[config.mk]
export PLATFORM = asap7
export DESIGN_NAME = mux5_rr_arbiter
export DESIGN_NICKNAME = d
export VERILOG_FILES = /design/src/rtl/mux5_rr_arbiter.sv
export SDC_FILE = /design/constraint.sdc
export NUM_CORES = 1
export LEC_CHECK = 0
export ABC_AREA = 1
export BUFFER_PORTS_ARGS = -buffer_cell BUFx2_ASAP7_75t_R
export CAP_MARGIN = 20
export CORE_ASPECT_RATIO = 1.2
export CORE_MARGIN = 1
export CORE_UTILIZATION = 33
export CORNER = BC
export DETAILED_ROUTE_END_ITERATION = 8
export SLEW_MARGIN = 20
export SYNTH_ARGS = -nofsm -noshare
export SYNTH_HDL_FRONTEND = slang
export SYNTH_SLANG_ARGS = --single-unit
[constraint.sdc]
# times in ps, capacitances in fF
create_clock -name CLK -period 500 [get_ports CLK]
set_input_delay 100 -clock CLK [delete_from_list [all_inputs] [get_ports CLK]]
set_output_delay 100 -clock CLK [all_outputs]
set_load 1 [all_outputs]
[src/rtl/mux5_rr_arbiter.sv]
// Round-robin arbiter that owns the select line of a shared 5-to-1 mux, with time-limited grants.
// Optional MUX5_ARB_LOCK_EN adds a LOCK input that extends the current grant past the hold limit.
module mux5_rr_arbiter #(
  parameter int HOLD_MAX = 4,
  parameter int CNT_W    = 3
) (
  input  logic       CLK,
  input  logic       RST,
  input  logic [4:0] REQ,
`ifdef MUX5_ARB_LOCK_EN
  input  logic       LOCK,
`endif
  output logic [4:0] GNT,
  output logic [2:0] S,
  output logic       VALID
);

  typedef enum logic {IDLE, BUSY} state_t;

  localparam logic [CNT_W-1:0] HOLD_LIM = CNT_W'(HOLD_MAX);

  state_t           state, state_nxt;
  logic [2:0]       ptr, ptr_nxt, rel_ptr;
  logic [CNT_W-1:0] cnt, cnt_nxt;
  logic [4:0]       gnt_nxt;
  logic [2:0]       s_nxt;
  logic             valid_nxt;
  logic [3:0]       win_idle, win_rel;
  logic             hold_ok, lock_hold;

  // Returns {found, index} of the first set request scanning start, start+1, ... mod 5.
  function automatic logic [3:0] pick(input logic [4:0] req, input logic [2:0] start);
    logic [3:0] r;
    int         idx;
    r = 4'b0000;
    for (int k = 4; k >= 0; k--) begin
      idx = (int'(start) + k) % 5;
      if (req[idx]) r = {1'b1, 3'(idx)};
    end
    return r;
  endfunction

  function automatic logic [4:0] onehot(input logic [2:0] idx);
    return 5'b00001 << idx;
  endfunction

`ifdef MUX5_ARB_LOCK_EN
  assign lock_hold = LOCK;
`else
  assign lock_hold = 1'b0;
`endif

  assign hold_ok  = (cnt < HOLD_LIM);
  assign rel_ptr  = (S == 3'd4) ? 3'd0 : S + 3'd1;
  assign win_idle = pick(REQ, ptr);
  assign win_rel  = pick(REQ, rel_ptr);

  always_comb begin
    state_nxt = state;
    ptr_nxt   = ptr;
    cnt_nxt   = cnt;
    gnt_nxt   = GNT;
    s_nxt     = S;
    valid_nxt = VALID;
    case (state)
      IDLE: begin
        if (win_idle[3]) begin
          state_nxt = BUSY;
          gnt_nxt   = onehot(win_idle[2:0]);
          s_nxt     = win_idle[2:0];
          valid_nxt = 1'b1;
          cnt_nxt   = CNT_W'(1);
        end
      end
      BUSY: begin
        if (REQ[S] && (hold_ok || lock_hold)) begin
          // Under LOCK the counter parks at the limit instead of wrapping.
          if (hold_ok) cnt_nxt = cnt + CNT_W'(1);
        end else begin
          ptr_nxt = rel_ptr;
          if (win_rel[3]) begin
            gnt_nxt   = onehot(win_rel[2:0]);
            s_nxt     = win_rel[2:0];
            valid_nxt = 1'b1;
            cnt_nxt   = CNT_W'(1);
          end else begin
            state_nxt = IDLE;
            gnt_nxt   = 5'b00000;
            s_nxt     = 3'b000;
            valid_nxt = 1'b0;
            cnt_nxt   = '0;
          end
        end
      end
      default: state_nxt = IDLE;
    endcase
  end

  always_ff @(posedge CLK) begin
    if (RST) begin
      state <= IDLE;
      ptr   <= 3'd0;
      cnt   <= '0;
      GNT   <= 5'b00000;
      S     <= 3'b000;
      VALID <= 1'b0;
    end else begin
      state <= state_nxt;
      ptr   <= ptr_nxt;
      cnt   <= cnt_nxt;
      GNT   <= gnt_nxt;
      S     <= s_nxt;
      VALID <= valid_nxt;
    end
  end

endmodule

==> impl_metrics.json, run 1 <==
{
  "fillers": 588,
  "status": "finished, final reports clean",
  "synth_nets": 378,
  "die_x_um": 11.8,
  "cts_root_buf": "BUFx4",
  "core_area_sq_um": 113,
  "wl_m3_um": 460,
  "cts_tree": "done",
  "gr-total-overflow": 0,
  "ys_seq_area_share_pct": 11.6,
  "hold_viol_final": 0,
  "vias": 2943,
  "holdPathEnd": "cnt[1]",
  "arrival_ps": 397,
  "r2r-start": "GNT[4]",
  "busiest_layer": "M2",
  "whs_path_depth": 1,
  "viasPerCell": 6.37,
  "track_usage_pct": 6.35,
  "maxSlewViolCount": 0,
  "finalSetupTns_ps": 0,
  "use_m4_pct": 0.930,
  "syn_area_sq_um": 37.8,
  "drive_above_1_share_pct": 15.2,
  "finalCriticalPeriod_ps": 368,
  "grtUsagem2_pct": 14.5,
  "netlist_instances": 371,
  "pre_cts_slack_ps": 136,
  "worst_pin_slew_ps": 108,
  "dpl.hpwl_um": 695,
  "numCtsBuffers": 3,
  "endpoint_kind": "flip-flop",
  "drt_iter0_markers": 53,
  "diodes": 0,
  "fmax_mhz": 2720,
  "yosys_warnings": 1,
  "finalHoldWorstSlack_ps": 41.7,
  "fin_crit_sh_pct": 73.6,
  "cp_max_fo": 11,
  "ant_nets": 0,
  "fin_nets": 384,
  "yosys.area.top_type_share_pct": 15.7,
  "clk_pin_slew_ps": 15,
  "dr_wl_m4_um": 49,
  "post-place-cells": 458,
  "setup_viol": 0,
  "place_congestion": 0.537,
  "grt_max_degree": 13,
  "cp-start-kind": "flip-flop",
  "grt_pass1_wl_um": 1370,
  "numPortBuffers": 15,
  "drt-m2-wl_um": 310,
  "die_h_um": 13.7,
  "drc": 0,
  "synth_top_cells_by_area": "AOI21x1, OAI21x1, NAND2x1",
  "drt_pass1_iterations": 2,
  "h-tree-depth": 1,
  "layout_setup_ws_ps": 132,
  "rr_worst_depth": 13,
  "ctsHoldBuffers": 0,
  "critPathKind": "reg -> reg",
  "synth_ff_type": "DFFHQNx1",
  "cts.path.max_buffers": 2,
  "initial_core_util_pct": 33.5,
  "row_count": 43,
  "worstPathRequired_ps": 529,
  "clkSinkCount": 15,
  "maxCapViolCount": 0,
  "area_delta_synth_final_pct": 7.25,
  "syn_area_per_cell_sq_um": 0.102,
  "ys_ff_latch": 15,
  "dieArea_sq_um": 162,
  "routed_wl_um": 826,
  "yosys.area.top_type": "AOI21x1",
  "m3_usage_pct": 14.4,
  "fin_cells": 462,
  "post_cts_resized": 0,
  "ys_async_sr_fraction_pct": 0,
  "grt_pass1_vias": 2814,
  "slew_headroom_pct": 66.2,
  "hp-start": "cnt[1]",
  "synth_cell_types": 31,
  "reg2reg_to": "S[1]",
  "hp-class": "reg -> reg",
  "routedWlPerCell_um": 1.79,
  "ioPinCount": 16,
  "reg2reg_slack_ps": 132,
  "rsz0062_at_grt": "false",
  "cts_setup_buffers": 0,
  "finClkSkew_ps": 2.22,
  "insertion_delay_ps": 38
}
==> sequential cells by signal, indices dropped and copies added (netlist names) <==
signal and count:
cnt 3, VALID 1, ptr 3, S 2, state 1, GNT 5
==> critical path, stage by stage, from the launching register on <==
cell and delay (ps):
DFFHQNx1 73, INVx5 27, NOR2x2 23, NAND2x2 28, OAI21x1 25, AND2x4 23
NOR2x2 9, OAI21x1 19, NAND3x2 23, NOR2x2 15, AOI21x1 22, INVx2 26
AO21x1 24, AOI21x1 9
==> per-stage QoR <==
stage | cell area (sq um) | utilization (%)
2_1_floorplan | 37.8 | -
3_3_place_gp | 40.2 | 35.6
3_5_place_dp | 40.2 | 35.6
4_1_cts | 40.6 | 35.9
5_1_grt | 40.6 | 35.9
6_report | 40.6 | 35.9
==> placed cells by master, fill, tap and decap left out, drive strengths merged <==
master,n
DFFHQN,15
XNOR2,2
AND3,8
AO32,1
AOI211,1
AOI21,51
OR4,1
NOR2,58
OA21,10
OA211,2
OAI21,49
NAND3,6
XOR2,2
NOR3,3
AO21,19
AND2,9
BUF,19
OAI22,1
AOI22,1
NAND2,57
INV,61
==> cell type report <==
class / count / area [sq um] / share of cell area, %
multi-input combinational: 281 / 29.4 / 72.4
sequential: 15 / 4.37 / 10.8
inverter: 61 / 2.83 / 6.97
tap: 86 / 2.51 / 6.18
timing repair buffer: 15 / 1.09 / 2.70
clock buffer: 4 / 0.379 / 0.935
==> how the worst max path moves through the flow <==
stage | startpoint | to | slack, ps | cells after the start
global route | GNT[4] | S[1] | 120 | 13
CTS | S[0] | GNT[3] | 138 | 13
detailed placement | GNT[4] | GNT[0] | 136 | 13
floorplan | REQ[0] | GNT[1] | 170 | 14
global placement | S[0] | GNT[0] | 138 | 13
finish | GNT[4] | S[1] | 132 | 13
==> metal layers <==
layer	up-vias	share of wire, %
M1	1207	-
M2	1619	38
M3	104	56
M4	13	5.9
M5	0	0.73
M6	0	0
M7	-	0
==> kinds of logic after synthesis <==
group	Yosys count	share of synthesized area (%)
AOI/OAI and AO/OA	135	40.1
xor gates and xnor gates	4	1.70
buffers and inverters	75	10.8
DFF	15	11.6
and+or+nand+nor	142	35.9
==> Yosys cell counts, types with 2 or more instances <==
| cell type | n |
|---|---|
| OAI21x1 | 49 |
| XOR2x2 | 2 |
| AOI21x1 | 51 |
| NOR2x1 | 55 |
| OA211x2 | 2 |
| AO21x1 | 19 |
| XNOR2x2 | 2 |
| AND2x2 | 8 |
| INVx1 | 54 |
| NOR3x1 | 3 |
| BUFx3 | 2 |
| NAND3x1 | 5 |
| INVx2 | 5 |
| AND3x1 | 8 |
| BUFx6f | 2 |
| DFFHQNx1 | 15 |
| NOR2x2 | 3 |
| NAND2x1 | 55 |
| OA21x2 | 10 |
| BUFx2 | 9 |
| NAND2x2 | 2 |
Power of run 1 is not shown: default switching activity piles up to over one toggle a cycle in this logic, so the estimate is an artifact.
==> run 2: changes to the inputs <==
Clock period 500 ps to 345 ps, I/O delays scaled along.
==> run 2 against run 1 <==
  * Critical endpoint is now GNT[0]
  * Sequential share of layout area down 0.29 points
  * Wire length is 0.73% lower
  * Non-clock buffer count increased by 11
  * Maximum frequency grew 14%
  * Via count is 0.68% higher
==> impl_metrics.json, run 2 (synthesized netlist as in run 1, its figures left out) <==
{
  "status": "finished, final reports clean",
  "die_x_um": 11.8,
  "crit_slowest_cell": "DFFHQNx1",
  "track_usage_pct": 6.39,
  "final_cell_mix": "NAND2x1, NOR2x1, INVx1, AOI21x1, OAI21x1",
  "drt_pass1_iterations": 4,
  "finalCriticalPeriod_ps": 323,
  "area_delta_synth_final_pct": 10.2,
  "rsz0062_at_grt": "false",
  "cp_top_family": "compound AO/OA/AOI/OAI gates",
  "m3_usage_pct": 14.3,
  "finalHoldWorstSlack_ps": 42.0,
  "viasPerCell": 6.26,
  "h-tree-depth": 1,
  "worst_pin_slew_ps": 71.4,
  "clk_pin_slew_ps": 15,
  "largest_register_ffs": 5,
  "numCtsBuffers": 3,
  "post_cts_resized": 0,
  "cts_setup_buffers": 0,
  "hold_viol_final": 0,
  "fin_nets": 395,
  "drive_above_1_share_pct": 17.6,
  "diodes": 0,
  "setup_viol": 0,
  "fin_crit_sh_pct": 93.7,
  "grt_max_degree": 12,
  "max_stage_delay_ps": 49,
  "arrival_ps": 353,
  "slew_headroom_pct": 77.7,
  "pre_cts_slack_ps": 21.0,
  "grtUsagem2_pct": 14.4,
  "dieArea_sq_um": 162,
  "place_congestion": 0.560,
  "maxSlewViolCount": 0,
  "dpl.hpwl_um": 712,
  "vias": 2963,
  "path_cells": "BUFx3 -> NOR2x1 -> OAI21x1 -> NAND2x1 -> AO21x1 -> AOI21x1 -> INVx2 -> NAND2x2 -> NOR2x2 -> AOI21x1 -> INVx2 -> AO21x1 -> AOI21x1",
  "drt_iter0_markers": 58,
  "gr-total-overflow": 0,
  "routed_wl_um": 820,
  "core_area_sq_um": 113,
  "finClkSkew_ps": 1.82,
  "grt_pass1_vias": 2864,
  "numPortBuffers": 15,
  "cp-start-kind": "flip-flop",
  "ant_nets": 0,
  "layout_setup_ws_ps": 21.7,
  "cts_root_buf": "BUFx4",
  "worstPathRequired_ps": 374,
  "clkSinkCount": 15,
  "row_count": 43,
  "routedWlPerCell_um": 1.73,
  "drc": 0,
  "busiest_layer": "M2",
  "critPathKind": "reg -> reg",
  "hp-class": "reg -> reg",
  "finalSetupTns_ps": 0,
  "endpoint_kind": "flip-flop",
  "ctsHoldBuffers": 0,
  "cts_tree": "done",
  "die_h_um": 13.7,
  "fillers": 619,
  "insertion_delay_ps": 38,
  "use_m4_pct": 1.21,
  "maxCapViolCount": 0,
  "cpMostUsedCell": "AOI21x1",
  "largest_registers": "GNT (5), cnt (3), ptr (3)",
  "cp_max_fo": 11,
  "top_register": "GNT",
  "ioPinCount": 16,
  "fmax_mhz": 3090,
  "initial_core_util_pct": 33.5,
  "grt_pass1_wl_um": 1370,
  "critPathBufInv": 3,
  "cts.path.max_buffers": 2
}
-- run 2: changes by cell type in the layout (fill, tap and decap cells not counted) --
cell,previous run,this run
BUFx12,0,1
BUFx2,16,15
BUFx3,0,11
-- run 2: layout make-up --
cell class	count	area (sq um)	share of cell area [%]
Multi-Input combinational cell	281	29.4	70.5
Sequential cell	15	4.37	10.5
Inverter	61	2.83	6.79
Tap cell	86	2.51	6.02
Timing Repair Buffer	26	2.06	4.93
Clock buffer	4	0.539	1.29
-- run 2: worst paths after layout --
kind / slack (ps) / depth (start not counted) / end / start
max reg2reg: 22 / 13 / GNT[0] / GNT[4]
max: 22 / 13 / GNT[0] / GNT[4]
min: 42 / 1 / cnt[1] / cnt[1]
min reg2reg: 42 / 1 / cnt[1] / cnt[1]
-- run 2: worst register-to-register path, delay by kind of cell, from the launching register on --
kind,cells,stage delay [ps]
and+or+nand+nor,4,65
buffers and inverters,3,69
AOI/OAI and AO/OA,6,132
DFF,1,49
-- run 2: stage by stage --
step                      cell area [sq um]  util, %  instances
after CTS                              41.7     36.9        473
after global routing                   41.7     36.9        473
after floorplan                        37.8        -        371
after detailed placement               41.1     36.5        469
after global placement                 41.1     36.5        469
final                                  41.7     36.9        473
-- run 2: metal layers --
metal	up-vias	routed length (um)
M7	-	0
M6	0	0
M5	0	7
M4	12	42
M3	70	448
M2	1652	321
M1	1229	-
Power of run 2 is left out for the same reason.
==> run 3: changes to the inputs <==
Clock period 345 ps to 310 ps, I/O delays scaled along.
==> run 3 against run 2 <==
  * Highest routed layer unchanged
  * Via count is 5.2% higher
  * Final area increased by 2.0%
  * Critical path type unchanged
  * Count of clock-buffer cells in the layout did not move
==> impl_metrics.json, run 3 (synthesized netlist as in run 1, its figures left out) <==
{
  "status": "finished, final reports clean",
  "viasPerCell": 6.47,
  "finalCriticalPeriod_ps": 296,
  "vias": 3117,
  "drt_iter0_markers": 32,
  "worst_pin_slew_ps": 72.0,
  "hp-start": "cnt[1]",
  "largest_registers": "GNT (5), cnt (3), ptr (3)",
  "cts_root_buf": "BUFx4",
  "fmax_mhz": 3380,
  "row_count": 43,
  "grt_max_degree": 13,
  "ant_nets": 0,
  "rsz0062_at_grt": "false",
  "die_h_um": 13.7,
  "die_x_um": 11.8,
  "cts.path.max_buffers": 2,
  "track_usage_pct": 6.62,
  "diodes": 0,
  "setup_viol": 0,
  "dpl.hpwl_um": 736,
  "post-place-cells": 475,
  "arrival_ps": 326,
  "drt_pass1_iterations": 4,
  "slew_headroom_pct": 77.5,
  "gr-total-overflow": 0,
  "finalInstanceArea_sq_um": 42.5,
  "clkSinkCount": 15,
  "cp_max_fo": 11,
  "maxCapViolCount": 0,
  "max_stage_delay_ps": 38,
  "fin_cells": 482,
  "critPathKind": "reg -> reg",
  "final_cell_mix": "NAND2x1, NOR2x1, INVx1, AOI21x1, OAI21x1",
  "area_delta_synth_final_pct": 12.4,
  "grt_pass1_vias": 2925,
  "initial_core_util_pct": 33.5,
  "core_area_sq_um": 113,
  "ioPinCount": 16,
  "place_area_sq_um": 41.8,
  "path_cells": "BUFx6f -> INVx5 -> NOR2x2 -> NAND2x2 -> OAI21x1 -> AND2x4 -> NOR2x2 -> OAI21x1 -> NAND3x2 -> NOR2x2 -> AOI21x1 -> INVx3 -> AO21x1 -> AOI21x1",
  "whs_path_depth": 1,
  "finalSetupTns_ps": 0,
  "hp-class": "reg -> reg",
  "routedWlPerCell_um": 1.78,
  "numPortBuffers": 15,
  "fin_crit_sh_pct": 95.4,
  "finClkSkew_ps": 1.50,
  "numCtsBuffers": 3,
  "routed_wl_um": 856,
  "cpMostUsedCell": "NOR2x2",
  "clk_pin_slew_ps": 14,
  "rr_worst_depth": 14,
  "fin_nets": 404,
  "cp-start-kind": "flip-flop",
  "endpoint_kind": "flip-flop",
  "maxSlewViolCount": 0,
  "insertion_delay_ps": 37,
  "fillers": 588,
  "crit_slowest_cell": "DFFHQNx1",
  "h-tree-depth": 1,
  "cts_tree": "done",
  "place_congestion": 0.590,
  "dieArea_sq_um": 162,
  "grt_pass1_wl_um": 1400,
  "r2r-start": "GNT[4]",
  "hold_viol_final": 0,
  "drc": 0,
  "holdPathEnd": "cnt[1]",
  "reg2reg_slack_ps": 14,
  "worstPathRequired_ps": 340,
  "top_register": "GNT",
  "largest_register_ffs": 5,
  "reg2reg_to": "GNT[0]",
  "drive_above_1_share_pct": 19.4
}
==> run 3: cell types whose count changed in the layout (fill, tap and decap cells not counted), sizes merged <==
| cell | delta |
|---|---|
| BUF | +9 |
==> run 3: worst max-delay path by stage <==
stage,from,endpoint
CTS,GNT[4],S[1]
finish,GNT[4],GNT[0]
floorplan,GNT[4],GNT[1]
global route,GNT[4],S[1]
detailed placement,GNT[4],GNT[0]
global placement,GNT[4],GNT[0]
==> run 3: timing repair <==
| item | 4_1_cts | 5_1_grt |
|---|---|---|
| endpoints found under the setup margin | 0 | 5 |
| setup buffers | 0 | 3 |
| hold buffers | 0 | 0 |
| endpoints found under the hold margin | 0 | 0 |
| gates resized for setup | 0 | 1 |
==> run 3: metal layers <==
metal	GRT usage, %	part of all wire, %	wire length (um)
M7	0	0	0
M6	0	0	0
M5	1.00	1.6	14
M4	0.880	6.4	55
M3	15.3	55	475
M2	14.3	36	311
==> run 3: layout make-up <==
type | instances | area (sq um) | area share [%]
clock buffer | 4 | 0.379 | 0.892
tap | 86 | 2.51 | 5.90
inverter | 61 | 2.84 | 6.69
multi-input combinational | 281 | 29.4 | 69.1
sequential | 15 | 4.37 | 10.3
timing repair buffer | 35 | 3.02 | 7.10
==> run 3: critical path: cells and delay by family, from the launching register on <==
kind                   cells  cell delay [ps]
AOI/OAI and AO/OA          5               85
and+or+nand+nor            6              104
DFF                        1               38
buffers and inverters      3               51
==> run 3: stage by stage <==
| step | hold slack [ps] | setup WS, ps | utilization, % |
|---|---|---|---|
| 2_1_floorplan | 40.7 | 15.6 | - |
| 3_3_place_gp | 41.4 | 9.35 | 37.1 |
| 3_5_place_dp | 41.5 | 3.97 | 37.1 |
| 4_1_cts | 42.0 | 6.96 | 37.4 |
| 5_1_grt | 42.9 | 3.61 | 37.7 |
| 6_report | 41.8 | 14.3 | 37.7 |
Power of run 3 is left out for the same reason.
